### config.mk
export PLATFORM = asap7
export DESIGN_NAME = axil_demux
export DESIGN_NICKNAME = d
export VERILOG_FILES = /design/src/rtl/axil_demux_pkg.sv /design/src/rtl/axil_demux_wdog.sv /design/src/rtl/axil_demux.sv
export SDC_FILE = /design/constraint.sdc
export NUM_CORES = 1
export LEC_CHECK = 0
export BUFFER_PORTS_ARGS = -buffer_cell BUFx2_ASAP7_75t_R
export CAP_MARGIN = 20
export CELL_PAD_IN_SITES_DETAIL_PLACEMENT = 0
export CELL_PAD_IN_SITES_GLOBAL_PLACEMENT = 2
export CORE_UTILIZATION = 26
export CORNER = TC
export DETAILED_ROUTE_END_ITERATION = 6
export GPL_ROUTABILITY_DRIVEN = 1
export GPL_TIMING_DRIVEN = 0
export MAX_ROUTING_LAYER = M5
export PLACE_DENSITY = 0.93
export SLEW_MARGIN = 15
export SYNTH_ARGS = -nofsm -noshare
export SYNTH_HDL_FRONTEND = slang
export SYNTH_SLANG_ARGS = --single-unit
### constraint.sdc
# times in ps, capacitances in fF
create_clock -name clk -period 520 [get_ports clk]
set_clock_uncertainty 20 [all_clocks]
set_input_delay 52 -clock clk [delete_from_list [all_inputs] [get_ports clk]]
set_output_delay 52 -clock clk [all_outputs]
set_load 5 [all_outputs]
### src/rtl/axil_demux_pkg.sv
// Shared types, response codes and address decode for the AXI-lite 1-to-N demultiplexer.
package axil_demux_pkg;

  localparam int DATA_WIDTH = 32;
  localparam int STRB_WIDTH = DATA_WIDTH / 8;

  localparam logic [1:0] RESP_OKAY   = 2'b00;
  localparam logic [1:0] RESP_SLVERR = 2'b10;
  localparam logic [1:0] RESP_DECERR = 2'b11;

  typedef enum logic [1:0] {W_IDLE, W_FWD, W_RESP, W_BACK} w_state_e;
  typedef enum logic [1:0] {R_IDLE, R_FWD, R_RESP, R_BACK} r_state_e;

  // Port index is the idx_bits-wide field just above the per-port window.
  function automatic int decode_index(input logic [63:0] addr, input int win_bits,
                                      input int idx_bits);
    logic [63:0] mask;
    mask = (64'd1 << idx_bits) - 64'd1;
    return int'((addr >> win_bits) & mask);
  endfunction

endpackage

### src/rtl/axil_demux_wdog.sv
// Per-channel watchdog: counts enabled cycles since the last clear and flags expiry at TIMEOUT.
module axil_demux_wdog #(
  parameter int TIMEOUT = 1024
) (
  input  logic clk,
  input  logic rst_n,
  input  logic clear,
  input  logic enable,
  output logic expire
);

  localparam int CW = $clog2(TIMEOUT + 1);

  logic [CW-1:0] count;

  // The cycle that sees count == TIMEOUT-1 is the TIMEOUT-th enabled cycle.
  assign expire = enable && (count == CW'(TIMEOUT - 1));

  always_ff @(posedge clk or negedge rst_n) begin
    if (!rst_n) begin
      count <= '0;
    end else if (clear) begin
      count <= '0;
    end else if (enable && !expire) begin
      count <= count + 1'b1;
    end
  end

endmodule

### src/rtl/axil_demux.sv
// AXI-lite 1-to-N address demux, one outstanding write and one outstanding read.
// Optional per-channel watchdog enabled by defining AXIL_DEMUX_TIMEOUT_EN.
module axil_demux
  import axil_demux_pkg::*;
#(
  parameter int NUM_PORTS      = 4,
  parameter int ADDR_WIDTH     = 32,
  parameter int WIN_BITS       = 12,
  parameter int BASE_IDX_LIMIT = NUM_PORTS,
  parameter logic [DATA_WIDTH-1:0] ERR_DATA = 32'hDEAD_BEEF
`ifdef AXIL_DEMUX_TIMEOUT_EN
  , parameter int TIMEOUT      = 1024
`endif
) (
  input  logic                             clk,
  input  logic                             rst_n,
  input  logic [ADDR_WIDTH-1:0]            s_awaddr,
  input  logic                             s_awvalid,
  output logic                             s_awready,
  input  logic [DATA_WIDTH-1:0]            s_wdata,
  input  logic [STRB_WIDTH-1:0]            s_wstrb,
  input  logic                             s_wvalid,
  output logic                             s_wready,
  output logic [1:0]                       s_bresp,
  output logic                             s_bvalid,
  input  logic                             s_bready,
  input  logic [ADDR_WIDTH-1:0]            s_araddr,
  input  logic                             s_arvalid,
  output logic                             s_arready,
  output logic [DATA_WIDTH-1:0]            s_rdata,
  output logic [1:0]                       s_rresp,
  output logic                             s_rvalid,
  input  logic                             s_rready,
  output logic [NUM_PORTS*ADDR_WIDTH-1:0]  m_awaddr,
  output logic [NUM_PORTS-1:0]             m_awvalid,
  input  logic [NUM_PORTS-1:0]             m_awready,
  output logic [NUM_PORTS*DATA_WIDTH-1:0]  m_wdata,
  output logic [NUM_PORTS*STRB_WIDTH-1:0]  m_wstrb,
  output logic [NUM_PORTS-1:0]             m_wvalid,
  input  logic [NUM_PORTS-1:0]             m_wready,
  input  logic [NUM_PORTS*2-1:0]           m_bresp,
  input  logic [NUM_PORTS-1:0]             m_bvalid,
  output logic [NUM_PORTS-1:0]             m_bready,
  output logic [NUM_PORTS*ADDR_WIDTH-1:0]  m_araddr,
  output logic [NUM_PORTS-1:0]             m_arvalid,
  input  logic [NUM_PORTS-1:0]             m_arready,
  input  logic [NUM_PORTS*DATA_WIDTH-1:0]  m_rdata,
  input  logic [NUM_PORTS*2-1:0]           m_rresp,
  input  logic [NUM_PORTS-1:0]             m_rvalid,
  output logic [NUM_PORTS-1:0]             m_rready
);

  localparam int IDX_W = $clog2(NUM_PORTS);

  // ---------------- write channel ----------------
  w_state_e                w_state, w_next;
  logic [ADDR_WIDTH-1:0]   aw_addr_q;
  logic [DATA_WIDTH-1:0]   w_data_q;
  logic [STRB_WIDTH-1:0]   w_strb_q;
  logic [IDX_W-1:0]        w_idx_q, aw_idx;
  logic                    aw_hit, aw_done, w_done;
  logic [1:0]              b_resp_q;
  logic [NUM_PORTS-1:0]    w_sel;
  logic                    w_expire;

  assign aw_idx    = IDX_W'(decode_index(64'(s_awaddr), WIN_BITS, IDX_W));
  assign aw_hit    = int'(aw_idx) < BASE_IDX_LIMIT;
  assign s_awready = (w_state == W_IDLE) && s_awvalid && s_wvalid;
  assign s_wready  = s_awready;
  assign s_bvalid  = (w_state == W_BACK);
  assign s_bresp   = b_resp_q;

  assign w_sel     = NUM_PORTS'(1) << w_idx_q;
  assign m_awvalid = (w_state == W_FWD && !aw_done) ? w_sel : '0;
  assign m_wvalid  = (w_state == W_FWD && !w_done) ? w_sel : '0;
  assign m_bready  = (w_state == W_RESP) ? w_sel : '0;
  assign m_awaddr  = {NUM_PORTS{aw_addr_q}};
  assign m_wdata   = {NUM_PORTS{w_data_q}};
  assign m_wstrb   = {NUM_PORTS{w_strb_q}};

  // NOTE: next state gets its default first so no path leaves it unassigned (no latch).
  always_comb begin
    w_next = w_state;
    case (w_state)
      W_IDLE: if (s_awready) w_next = aw_hit ? W_FWD : W_BACK;
      W_FWD:  if ((aw_done || m_awready[w_idx_q]) && (w_done || m_wready[w_idx_q]))
                w_next = W_RESP;
      W_RESP: if (m_bvalid[w_idx_q]) w_next = W_BACK;
      W_BACK: if (s_bready) w_next = W_IDLE;
      default: w_next = W_IDLE;
    endcase
    if (w_expire) w_next = W_BACK;
  end

  // NOTE: registers use <= so every flop samples pre-edge values regardless of statement order.
  always_ff @(posedge clk or negedge rst_n) begin
    if (!rst_n) begin
      w_state   <= W_IDLE;
      aw_addr_q <= '0;
      w_data_q  <= '0;
      w_strb_q  <= '0;
      w_idx_q   <= '0;
      aw_done   <= 1'b0;
      w_done    <= 1'b0;
      b_resp_q  <= RESP_OKAY;
    end else begin
      w_state <= w_next;
      case (w_state)
        W_IDLE: if (s_awready) begin
          aw_addr_q <= s_awaddr;
          w_data_q  <= s_wdata;
          w_strb_q  <= s_wstrb;
          w_idx_q   <= aw_idx;
          aw_done   <= 1'b0;
          w_done    <= 1'b0;
          b_resp_q  <= aw_hit ? RESP_OKAY : RESP_DECERR;
        end
        W_FWD: begin
          aw_done <= aw_done | m_awready[w_idx_q];
          w_done  <= w_done | m_wready[w_idx_q];
        end
        W_RESP: if (m_bvalid[w_idx_q]) b_resp_q <= m_bresp[{w_idx_q, 1'b0} +: 2];
        default: ;
      endcase
      if (w_expire) b_resp_q <= RESP_SLVERR;
    end
  end

  // ---------------- read channel ----------------
  r_state_e                r_state, r_next;
  logic [ADDR_WIDTH-1:0]   ar_addr_q;
  logic [IDX_W-1:0]        r_idx_q, ar_idx;
  logic                    ar_hit;
  logic [DATA_WIDTH-1:0]   r_data_q;
  logic [1:0]              r_resp_q;
  logic [NUM_PORTS-1:0]    r_sel;
  logic                    r_expire;

  assign ar_idx    = IDX_W'(decode_index(64'(s_araddr), WIN_BITS, IDX_W));
  assign ar_hit    = int'(ar_idx) < BASE_IDX_LIMIT;
  assign s_arready = (r_state == R_IDLE) && s_arvalid;
  assign s_rvalid  = (r_state == R_BACK);
  assign s_rdata   = r_data_q;
  assign s_rresp   = r_resp_q;

  assign r_sel     = NUM_PORTS'(1) << r_idx_q;
  assign m_arvalid = (r_state == R_FWD) ? r_sel : '0;
  assign m_rready  = (r_state == R_RESP) ? r_sel : '0;
  assign m_araddr  = {NUM_PORTS{ar_addr_q}};

  always_comb begin
    r_next = r_state;
    case (r_state)
      R_IDLE: if (s_arready) r_next = ar_hit ? R_FWD : R_BACK;
      R_FWD:  if (m_arready[r_idx_q]) r_next = R_RESP;
      R_RESP: if (m_rvalid[r_idx_q]) r_next = R_BACK;
      R_BACK: if (s_rready) r_next = R_IDLE;
      default: r_next = R_IDLE;
    endcase
    if (r_expire) r_next = R_BACK;
  end

  always_ff @(posedge clk or negedge rst_n) begin
    if (!rst_n) begin
      r_state   <= R_IDLE;
      ar_addr_q <= '0;
      r_idx_q   <= '0;
      r_data_q  <= '0;
      r_resp_q  <= RESP_OKAY;
    end else begin
      r_state <= r_next;
      case (r_state)
        R_IDLE: if (s_arready) begin
          ar_addr_q <= s_araddr;
          r_idx_q   <= ar_idx;
          if (!ar_hit) begin
            r_data_q <= ERR_DATA;
            r_resp_q <= RESP_DECERR;
          end
        end
        R_RESP: if (m_rvalid[r_idx_q]) begin
          r_data_q <= m_rdata[{r_idx_q, 5'd0} +: DATA_WIDTH];
          r_resp_q <= m_rresp[{r_idx_q, 1'b0} +: 2];
        end
        default: ;
      endcase
      if (r_expire) begin
        r_data_q <= ERR_DATA;
        r_resp_q <= RESP_SLVERR;
      end
    end
  end

  // ---------------- watchdogs ----------------
`ifdef AXIL_DEMUX_TIMEOUT_EN
  logic w_wd_en, w_wd_clear, r_wd_en, r_wd_clear;

  // Restart the count whenever a channel enters FWD or RESP.
  assign w_wd_en    = (w_state == W_FWD) || (w_state == W_RESP);
  assign w_wd_clear = (w_next != w_state) && ((w_next == W_FWD) || (w_next == W_RESP));
  assign r_wd_en    = (r_state == R_FWD) || (r_state == R_RESP);
  assign r_wd_clear = (r_next != r_state) && ((r_next == R_FWD) || (r_next == R_RESP));

  axil_demux_wdog #(.TIMEOUT(TIMEOUT)) u_wdog_w (
    .clk(clk), .rst_n(rst_n), .clear(w_wd_clear), .enable(w_wd_en), .expire(w_expire)
  );
  axil_demux_wdog #(.TIMEOUT(TIMEOUT)) u_wdog_r (
    .clk(clk), .rst_n(rst_n), .clear(r_wd_clear), .enable(r_wd_en), .expire(r_expire)
  );
`else
  assign w_expire = 1'b0;
  assign r_expire = 1'b0;
`endif

endmodule

==> results.toml, run 1 <==
[route]
wl_m2_microns = 1900
top_layer_used = "M5"
m4_length_microns = 726
vias_per_cell = 5.99
wl_m3_microns = 2260
dr.pass1.iters = 4
drtIter0Drc = 195
wl_microns = 5410
ant_nets = 0
post_drt_wl_per_cell_microns = 2.16
drc = 0
vias = 14958

[yosys]
ys_seq_area_share_pct = 39.0
yosys_warnings = 1
synth_common_cells = "BUFx2 (356), INVx1 (216), DFFASRHQNx1 (142)"
ys_ff_latch = 142
synth_area_leaders = "DFFASRHQNx1 (39%), BUFx2 (19%), AO21x1 (7.0%)"
synth_top_area_share_pct = 39.0
ys_async_sr_fraction_pct = 100
syn-cell-area_sq_um = 138
synth_flop_cell = "DFFASRHQNx1"
yosys.area.top_type = "DFFASRHQNx1"
ys_types = 21
synth_most_common_cell = "BUFx2"
postSynthCellCount = 1223
synth_area_per_cell_sq_um = 0.113

[die]
die_h_microns = 25.0
fp-row-count = 84
initial_core_util_pct = 26.5
die_w_microns = 25.0
io_pins = 732
coreArea_sq_um = 521
dieArea_sq_um = 626

[worst_hold_path]
hold_depth = 4
hold_class = "input port to flip-flop"

[critical_path]
reg2reg_depth = 7
crit_chain = "BUFx6f, BUFx2, BUFx2, INVx1, AND3x1, BUFx2"
cp-end-kind = "output pin"
path_depth = 6
startpoint_type = "flip-flop"
critPathKind = "flip-flop to output pin"
cp_max_fo = 10
cp_top_family = "buffers and inverters"
crit_buf_inv = 5
crit_slowest_cell = "DFFASRHQNx1"
cp.arrival_ps = 345
cp_slowest_stage_delay_ps = 60
cp_common_cell = "BUFx2"
cp.required_ps = 448

[grt]
grt_max_degree = 58
grt_pass1_vias = 13914
track_usage_pct = 12.9
grt_pass1_wl_microns = 7650
grt.overflow.total = 0

[clock_network]
cts_resized = 0
clock_latency_ps = 80
cts.sinks = 142
cts_tree = "built"
h-tree-depth = 4
clk_pin_slew_ps = 13
numCtsBuffers = 17
post_cts.repair.setup_buffers = 0
cts_hold_buf = 200
cts_root_buffer = "BUFx8"
clockBufferDepth = 2

[place]
numPortBuffers = 731
hpwl_microns = 4520
placed_area_sq_um = 203
place_congestion = 0.662

[run_status]
outcome = "finished, final reports clean"

[sta]
tightest_slew_ps = 170
rsz0062_at_grt = "false"
setup_viol = 0
hold_viol_final = 0
finalMaxSlewViolations = 0
slew_headroom_pct = 47.0
fmax_mhz = 2400
tns_ps = 0
period_needed_ps = 417
post-route-period-util_pct = 80.1

[final_layout]
layout-drive-gt1-share_pct = 61.6
antennaDiodeCount = 0
fin_nets = 2587
area_growth_pct = 63.3
fin_area_sq_um = 225

[power]
power.leakage_nw = 177
p_per_area_mw_per_mm2 = 17100
vdd_drop_max_v = 0.00431
finalPower_mw = 3.85

[run]
maxCapViolCount = 0
cell usage in the layout (no fill, tap or decap):
master	Yosys	routed
AND2x2	11	11
AND3x1	85	85
AND4x1	6	6
AO211x2	1	1
AO21x1	111	111
BUFx10	0	2
BUFx16f	0	16
BUFx2	356	1287
BUFx24	0	2
BUFx3	3	3
BUFx5	0	1
BUFx6f	8	8
BUFx8	0	4
CKINVDCx5p33	0	1
DFFASRHQNx1	142	142
INVx1	216	216
INVx2	3	3
INVx3	0	1
INVx4	0	3
INVx5	0	2
INVx6	0	2
NAND2x1	77	77
NOR2x1	41	41
NOR3x1	1	1
OA211x2	79	79
OA21x2	7	7
OAI21x1	35	35
OR2x2	2	2
OR3x1	36	36
OR4x1	2	2
TIEHIx1	1	142
cell families (layout without fill, tap and decap cells):
group	Yosys count	count (layout)	share of synthesized area, %
and+or+nand+nor	261	261	16.7
buffers and inverters	586	1551	26.8
other	1	142	0.0317
DFF	142	142	39.0
AOI/OAI and AO/OA	233	233	17.4
state kept, by name, summed over array words and instances (netlist names):
signal and cells:
ar_addr_q 32, aw_addr_q 32, aw_done 1, r_state 2, s_bresp 2, s_rdata 32
s_rresp 2, w_data_q 32, w_done 1, w_state 2, w_strb_q 4
worst reg2reg max path, stage delays in order (launching register included):
cell and delay [ps]:
DFFASRHQNx1 83, INVx1 24, OA211x2 46, OR4x1 42
BUFx6f 25, BUFx6f 24, OR3x1 37, OAI21x1 10
per-layer routing:
layer	vias up	GRT usage, %
M7	-	-
M6	0	-
M5	0	5.60
M4	457	4.81
M3	1270	17.7
M2	7643	21.2
M1	5588	-
report_power, final:
group	switching, mW	internal [mW]
Combinational	1.69	1.10
Sequential	0.0917	0.548
Clock	0.158	0.264
layout make-up:
| cell class | count | area, sq um |
|---|---|---|
| fillers | 2791 | 295 |
| repair buffers | 933 | 68.8 |
| flip-flops and latches | 142 | 53.8 |
| multi-input cells | 494 | 47.0 |
| plain buffers | 367 | 27.4 |
| inverters | 219 | 9.62 |
| clock buffers | 23 | 6.31 |
| tie cells | 142 | 6.21 |
| well taps | 168 | 4.90 |
| clock inverters | 9 | 1.09 |
through the flow:
| stage | cells | hold slack [ps] | setup slack (ps) | util, % |
|---|---|---|---|---|
| 6_report | 2497 | 3.57 | 103 | 43.2 |
| 5_1_grt | 2497 | 0.111 | 91.7 | 43.2 |
| 4_1_cts | 2497 | 0.0739 | 104 | 43.2 |
| 3_5_place_dp | 2265 | 36.7 | 192 | 39.0 |
| 3_3_place_gp | 2263 | 36.3 | 176 | 38.8 |
| 2_1_floorplan | 1364 | 10.8 | 208 | - |
final timing paths:
kind	startpoint	end	slack, ps
setup reg to reg	ar_addr_q[12]	s_rresp[1]	187
min in group asynchronous	rst_n	ar_addr_q[23]	7
setup / recovery	ar_addr_q[13]	m_rready[2]	103
max in group asynchronous	rst_n	w_data_q[6]	395
hold / removal	s_wdata[6]	w_data_q[6]	4
hold reg to reg	s_rdata[15]	s_rdata[15]	36
(Power assumes the default switching activity.)
==> run 2, diff against run 1 <==
CORE_UTILIZATION = 24   (was 26)
PLACE_DENSITY = 0.87   (was 0.93)
clock period = 390 ps   (was 520 ps; I/O delays follow)
==> results.toml, run 2 (same netlist as run 1, synthesis figures left out) <==
[power]
intPower_mw = 2.73
power_frac_comb_pct = 73.6
power.leakage_nw = 198
swShare_pct = 49.1
clkPwrFrac_pct = 10.5
p_per_area_mw_per_mm2 = 22100
p_seq_share_pct = 15.9
vdd_drop_max_v = 0.00562
p_switching_mw = 2.63

[critical_path]
crit_chain = "AND3x2, AND2x2, BUFx2, BUFx2"
cp-end-kind = "output pin"
cp.required_ps = 331
cp_top_family = "simple AND/OR/NAND/NOR gates"
reg2reg_slack_ps = 31
worstReg2RegStart = "ar_addr_q[13]"
cp.arrival_ps = 315
crit_slowest_cell = "DFFASRHQNx1"
reg2reg_depth = 9
startpoint_type = "flip-flop"
critPathKind = "flip-flop to output pin"
reg2reg_to = "s_rdata[28]"
cp_max_fo = 7
crit_buf_inv = 2
cp_slowest_stage_delay_ps = 77
cp_common_cell = "BUFx2"

[sta]
slew_headroom_pct = 65.3
setup_ws_ps = 15.6
finalMaxSlewViolations = 0
tightest_slew_ps = 111
hold_viol_final = 0
post-route-period-util_pct = 96.0
fmax_mhz = 2670
setup_viol = 0
period_needed_ps = 374
rsz0062_at_grt = "false"
tns_ps = 0

[die]
dieArea_sq_um = 674
die_h_microns = 26.0
coreArea_sq_um = 568
io_pins = 732
initial_core_util_pct = 24.3
fp-row-count = 88
die_w_microns = 26.0

[final_layout]
area_growth_pct = 76.1
layout_commonest_cell = "BUFx2"
fin_area_sq_um = 243
final_cell_mix = "BUFx2 (1,523), INVx1 (215), DFFASRHQNx1 (142), TIEHIx1 (142), AO21x1 (111)"
fin_nets = 2824
antennaDiodeCount = 0
fillerInstances = 3083
layout-drive-gt1-share_pct = 65.2

[clock_network]
h-tree-depth = 4
clk_pin_slew_ps = 14
cts_root_buffer = "BUFx8"
cts_tree = "built"
clockBufferDepth = 2
clock_latency_ps = 94
cts.sinks = 142
numCtsBuffers = 17

[grt]
track_usage_pct = 12.6
grt_pass1_vias = 14982
grt_pass1_wl_microns = 8070
grt.overflow.total = 0
grt_max_degree = 49

[worst_hold_path]
hold_class = "input port to flip-flop"
worstHoldStart = "m_rdata[3]"
hold_depth = 6
holdPathEnd = "s_rdata[3]"

[place]
numPortBuffers = 731
place_congestion = 0.642
hpwl_microns = 4540
placed_area_sq_um = 204
dp_slack_ps = 59.5

[run]
maxCapViolCount = 0

[route]
drtIter0Drc = 261
post_drt_wl_per_cell_microns = 2.04
wl_microns = 5590
vias_per_cell = 5.76
drc = 0
vias = 15796
ant_nets = 0
dr.pass1.iters = 6

[run_status]
outcome = "finished, final reports clean"
==> run 2: worst max-delay path by stage <==
stage	start	to	slack (ps)	depth (start not counted)
2_1_floorplan	ar_addr_q[13]	m_arvalid[2]	91	5
3_3_place_gp	rst_n	aw_addr_q[15]	54	1
3_5_place_dp	ar_addr_q[12]	s_rresp[1]	59	7
4_1_cts	r_state[1]	s_arready	0.01	5
5_1_grt	w_state[1]	s_wready	1	4
6_report	w_state[1]	s_wready	16	4
==> run 2: repair_timing <==
item / CTS / global route
endpoints found under the setup margin: 10 / 12
setup buffers: 1 / 0
gates resized for setup: 0 / 3
hold endpoints to repair: 193 / 22
hold buffers: 407 / 30
==> run 2: stage by stage <==
step | utilization, % | hold WS (ps) | total power [mW] | instances
after floorplan | - | -2.16 | 3.51 | 1364
after global placement | 35.6 | 36.3 | 4.54 | 2271
after detailed placement | 35.9 | 17.0 | 4.55 | 2274
after CTS | 42.3 | 0.0137 | 5.38 | 2712
after global routing | 42.7 | 0.0469 | 5.56 | 2741
final | 42.7 | 0.135 | 5.37 | 2741
==> run 2: area by class of cell <==
| type | count | area [sq um] | share of cell area, % |
|---|---|---|---|
| clock buffers | 25 | 6.55 | 2.70 |
| plain buffers | 365 | 27.3 | 11.2 |
| tie cells | 142 | 6.21 | 2.56 |
| repair buffers | 1172 | 86.6 | 35.7 |
| flip-flops and latches | 142 | 53.8 | 22.2 |
| inverters | 219 | 9.64 | 3.97 |
| multi-input cells | 494 | 47.0 | 19.4 |
| clock inverters | 6 | 0.554 | 0.228 |
| well taps | 176 | 5.13 | 2.11 |
==> run 2: per-layer routing <==
| layer | wire, microns | up-vias | GRT usage, % |
|---|---|---|---|
| M7 | 0 | - | - |
| M6 | 0 | 0 | - |
| M5 | 458 | 0 | 4.97 |
| M4 | 660 | 419 | 4.29 |
| M3 | 2380 | 1207 | 17.4 |
| M2 | 2090 | 8109 | 21.2 |
| M1 | - | 6061 | - |
==> run 2: worst register-to-register path, stage delays in order (launching register included) <==
cell and delay (ps):
DFFASRHQNx1 60, BUFx6f 25, BUFx2 50, BUFx2 52, OA211x2 40, BUFx2 20
OR3x1 28, BUFx2 20, OAI21x1 7, BUFx2 20
==> run 2: power by group through the flow <==
| stage | Clock (mW) | Sequential, mW | Combinational, mW |
|---|---|---|---|
| after CTS | 0.574 | 0.852 | 3.95 |
| after floorplan | 0 | 0.843 | 2.66 |
| final | 0.564 | 0.852 | 3.95 |
| after global placement | 0 | 0.861 | 3.68 |
| after global routing | 0.592 | 0.864 | 4.10 |
| after detailed placement | 0 | 0.862 | 3.69 |
==> run 3, diff against run 2 <==
CAP_MARGIN = default   (was 20)
SLEW_MARGIN = default   (was 15)
SYNTH_HIERARCHICAL = 1   (was default)
SYNTH_MINIMUM_KEEP_SIZE = 0   (was default)
==> results.toml, run 3 <==
[yosys]
ys_async_sr_fraction_pct = 100
synthSimpleGateAreaFrac_pct = 16.7
postSynthCellCount = 1223
syn-cell-area_sq_um = 138
synth_flop_cell = "DFFASRHQNx1"
synth_top_area_share_pct = 39.0
synth_area_leaders = "DFFASRHQNx1 (39%), BUFx2 (19%), AO21x1 (7.0%)"
synth_comb_area_leader = "buffers and inverters"
yosys.area.top_type = "DFFASRHQNx1"
synthAdderAreaFrac_pct = 0
ys_seq_area_share_pct = 39.0
synth_area_per_cell_sq_um = 0.113
synth_xor_area_share_pct = 0
synth-compound-area-share_pct = 17.4
synth_most_common_cell = "BUFx2"
ys_types = 21
yosys_warnings = 32
ys_ff_latch = 142
synth_common_cells = "BUFx2 (356), INVx1 (216), DFFASRHQNx1 (142)"

[worst_hold_path]
hold_depth = 5
hold_class = "input port to flip-flop"

[critical_path]
setup.worst_path.start = "w_state[1]"
reg2reg_to = "s_rresp[1]"
crit_buf_inv = 2
worstReg2RegStart = "ar_addr_q[13]"
crit_end = "s_wready"
cp.required_ps = 331
cp.arrival_ps = 310
reg2reg_depth = 8
cp_max_fo = 7
cp_slowest_stage_delay_ps = 76
crit_chain = "AND3x1, AND2x2, BUFx2, BUFx2"
reg2reg_slack_ps = 46
cp_common_cell = "BUFx2"
critPathKind = "flip-flop to output pin"
startpoint_type = "flip-flop"
crit_slowest_cell = "DFFASRHQNx1"
path_depth = 4
cp-end-kind = "output pin"
cp_top_family = "simple AND/OR/NAND/NOR gates"

[sta]
period_needed_ps = 369
hold_viol_final = 0
slew_headroom_pct = 64.0
tightest_slew_ps = 115
holdWs_ps = 4.71
setup_viol = 0
tns_ps = 0
fmax_mhz = 2710
finalMaxSlewViolations = 0
post-route-period-util_pct = 94.7
rsz0062_at_grt = "false"

[grt]
grt_pass1_wl_microns = 8030
grt_max_degree = 48
grt_pass1_vias = 14916
grt.overflow.total = 0
track_usage_pct = 12.4

[route]
wl_m2_microns = 2130
post_drt_wl_per_cell_microns = 2.08
wl_microns = 5570
drc = 0
m4_length_microns = 629
wl_m3_microns = 2380
drtIter0Drc = 195
vias_per_cell = 5.83
dr.pass1.iters = 4
vias = 15593
ant_nets = 0

[die]
io_pins = 732
die_w_microns = 26.0
initial_core_util_pct = 24.3
die_h_microns = 26.0
fp-row-count = 88
dieArea_sq_um = 674
coreArea_sq_um = 568

[run_status]
outcome = "finished, final reports clean"

[clock_network]
clockBufferDepth = 2
numCtsBuffers = 17
cts_root_buffer = "BUFx8"
clk_pin_slew_ps = 15
cts.sinks = 142
h-tree-depth = 4
cts_tree = "built"
clock_latency_ps = 81

[place]
hpwl_microns = 4540
place_congestion = 0.642
numPortBuffers = 731

[final_layout]
layout_commonest_cell = "BUFx2"
layout-drive-gt1-share_pct = 64.2
fillerInstances = 3083
antennaDiodeCount = 0
fin_nets = 2755
area_growth_pct = 72.4
fin_util_pct = 41.8
final_cell_mix = "BUFx2 (1,454), INVx1 (215), DFFASRHQNx1 (142), TIEHIx1 (142), AO21x1 (111)"

[power]
p_per_area_mw_per_mm2 = 22300
finalPower_mw = 5.29
power.leakage_nw = 191
vdd_drop_max_v = 0.00597

[run]
maxCapViolCount = 0
[run 3: cell types whose count changed in the layout (fill, tap and decap cells not counted)]
cell and change:
CKINVDCx5p33 +1, AND3x1 +1, INVx4 -2, BUFx5 -1
INVx5 +2, AND3x2 -1, BUFx2 -69, BUFx3 -1
BUFx4 +1, BUFx10 -3, INVx3 +4
[run 3: repair_timing]
item | in CTS | in global routing
setup buffers | 1 | 0
endpoints found under the hold margin | 191 | 0
endpoints found under the setup margin | 9 | 5
hold buffers | 368 | 0
gates resized for setup | 0 | 1
[run 3: cell type report]
cell class	count	area, sq um	area share [%]
well taps	176	5.13	2.16
repair buffers	1103	81.5	34.3
clock inverters	11	1.20	0.503
multi-input cells	494	47.0	19.8
clock buffers	21	5.86	2.47
plain buffers	365	27.2	11.5
flip-flops and latches	142	53.8	22.7
tie cells	142	6.21	2.61
inverters	219	9.64	4.06
[run 3: worst min path at each step]
stage | startpoint | endpoint | slack (ps)
final | s_awaddr[13] | aw_addr_q[13] | 5
after global routing | s_awaddr[3] | aw_addr_q[3] | 1
after CTS | s_awaddr[20] | aw_addr_q[20] | 0.0008
after detailed placement | rst_n | s_rdata[16] | 21
after global placement | s_rdata[23] | s_rdata[23] | 36
after floorplan | rst_n | ar_addr_q[0] | -2
[run 3: cells by family (layout without fill, tap and decap cells)]
logic type      Yosys count  in the layout
simple gates            261            261
flops                   142            142
compound gates          233            233
buf+inv                 586           1719
other cells               1            142
[run 3: worst register-to-register path, stage by stage (launching register included)]
cell and delay (ps):
DFFASRHQNx1 60, BUFx6f 25, BUFx2 51, BUFx2 51, OA211x2 40, BUFx2 19
OR3x1 28, BUFx2 21, OAI21x1 7
[run 3: routing by layer]
metal,up-vias,share of wire (%),track usage (%)
M1,5924,-,-
M2,8057,38,21.4
M3,1198,43,17.4
M4,414,11,3.69
M5,0,7.7,4.63
M6,0,0,-
M7,-,0,-
[run 3: where the power goes]
part,internal (mW),switching [mW],total [mW]
Combinational,1.60,2.30,3.90
Clock,0.330,0.215,0.544
Sequential,0.731,0.121,0.852
[run 3: stage by stage]
step                instance area, sq um  cells  setup slack (ps)
floorplan                            144   1364              90.6
global placement                     202   2271              53.8
detailed placement                   204   2274              59.6
CTS                                  238   2673              5.65
global route                         238   2673              4.96
finish                               238   2673              20.6
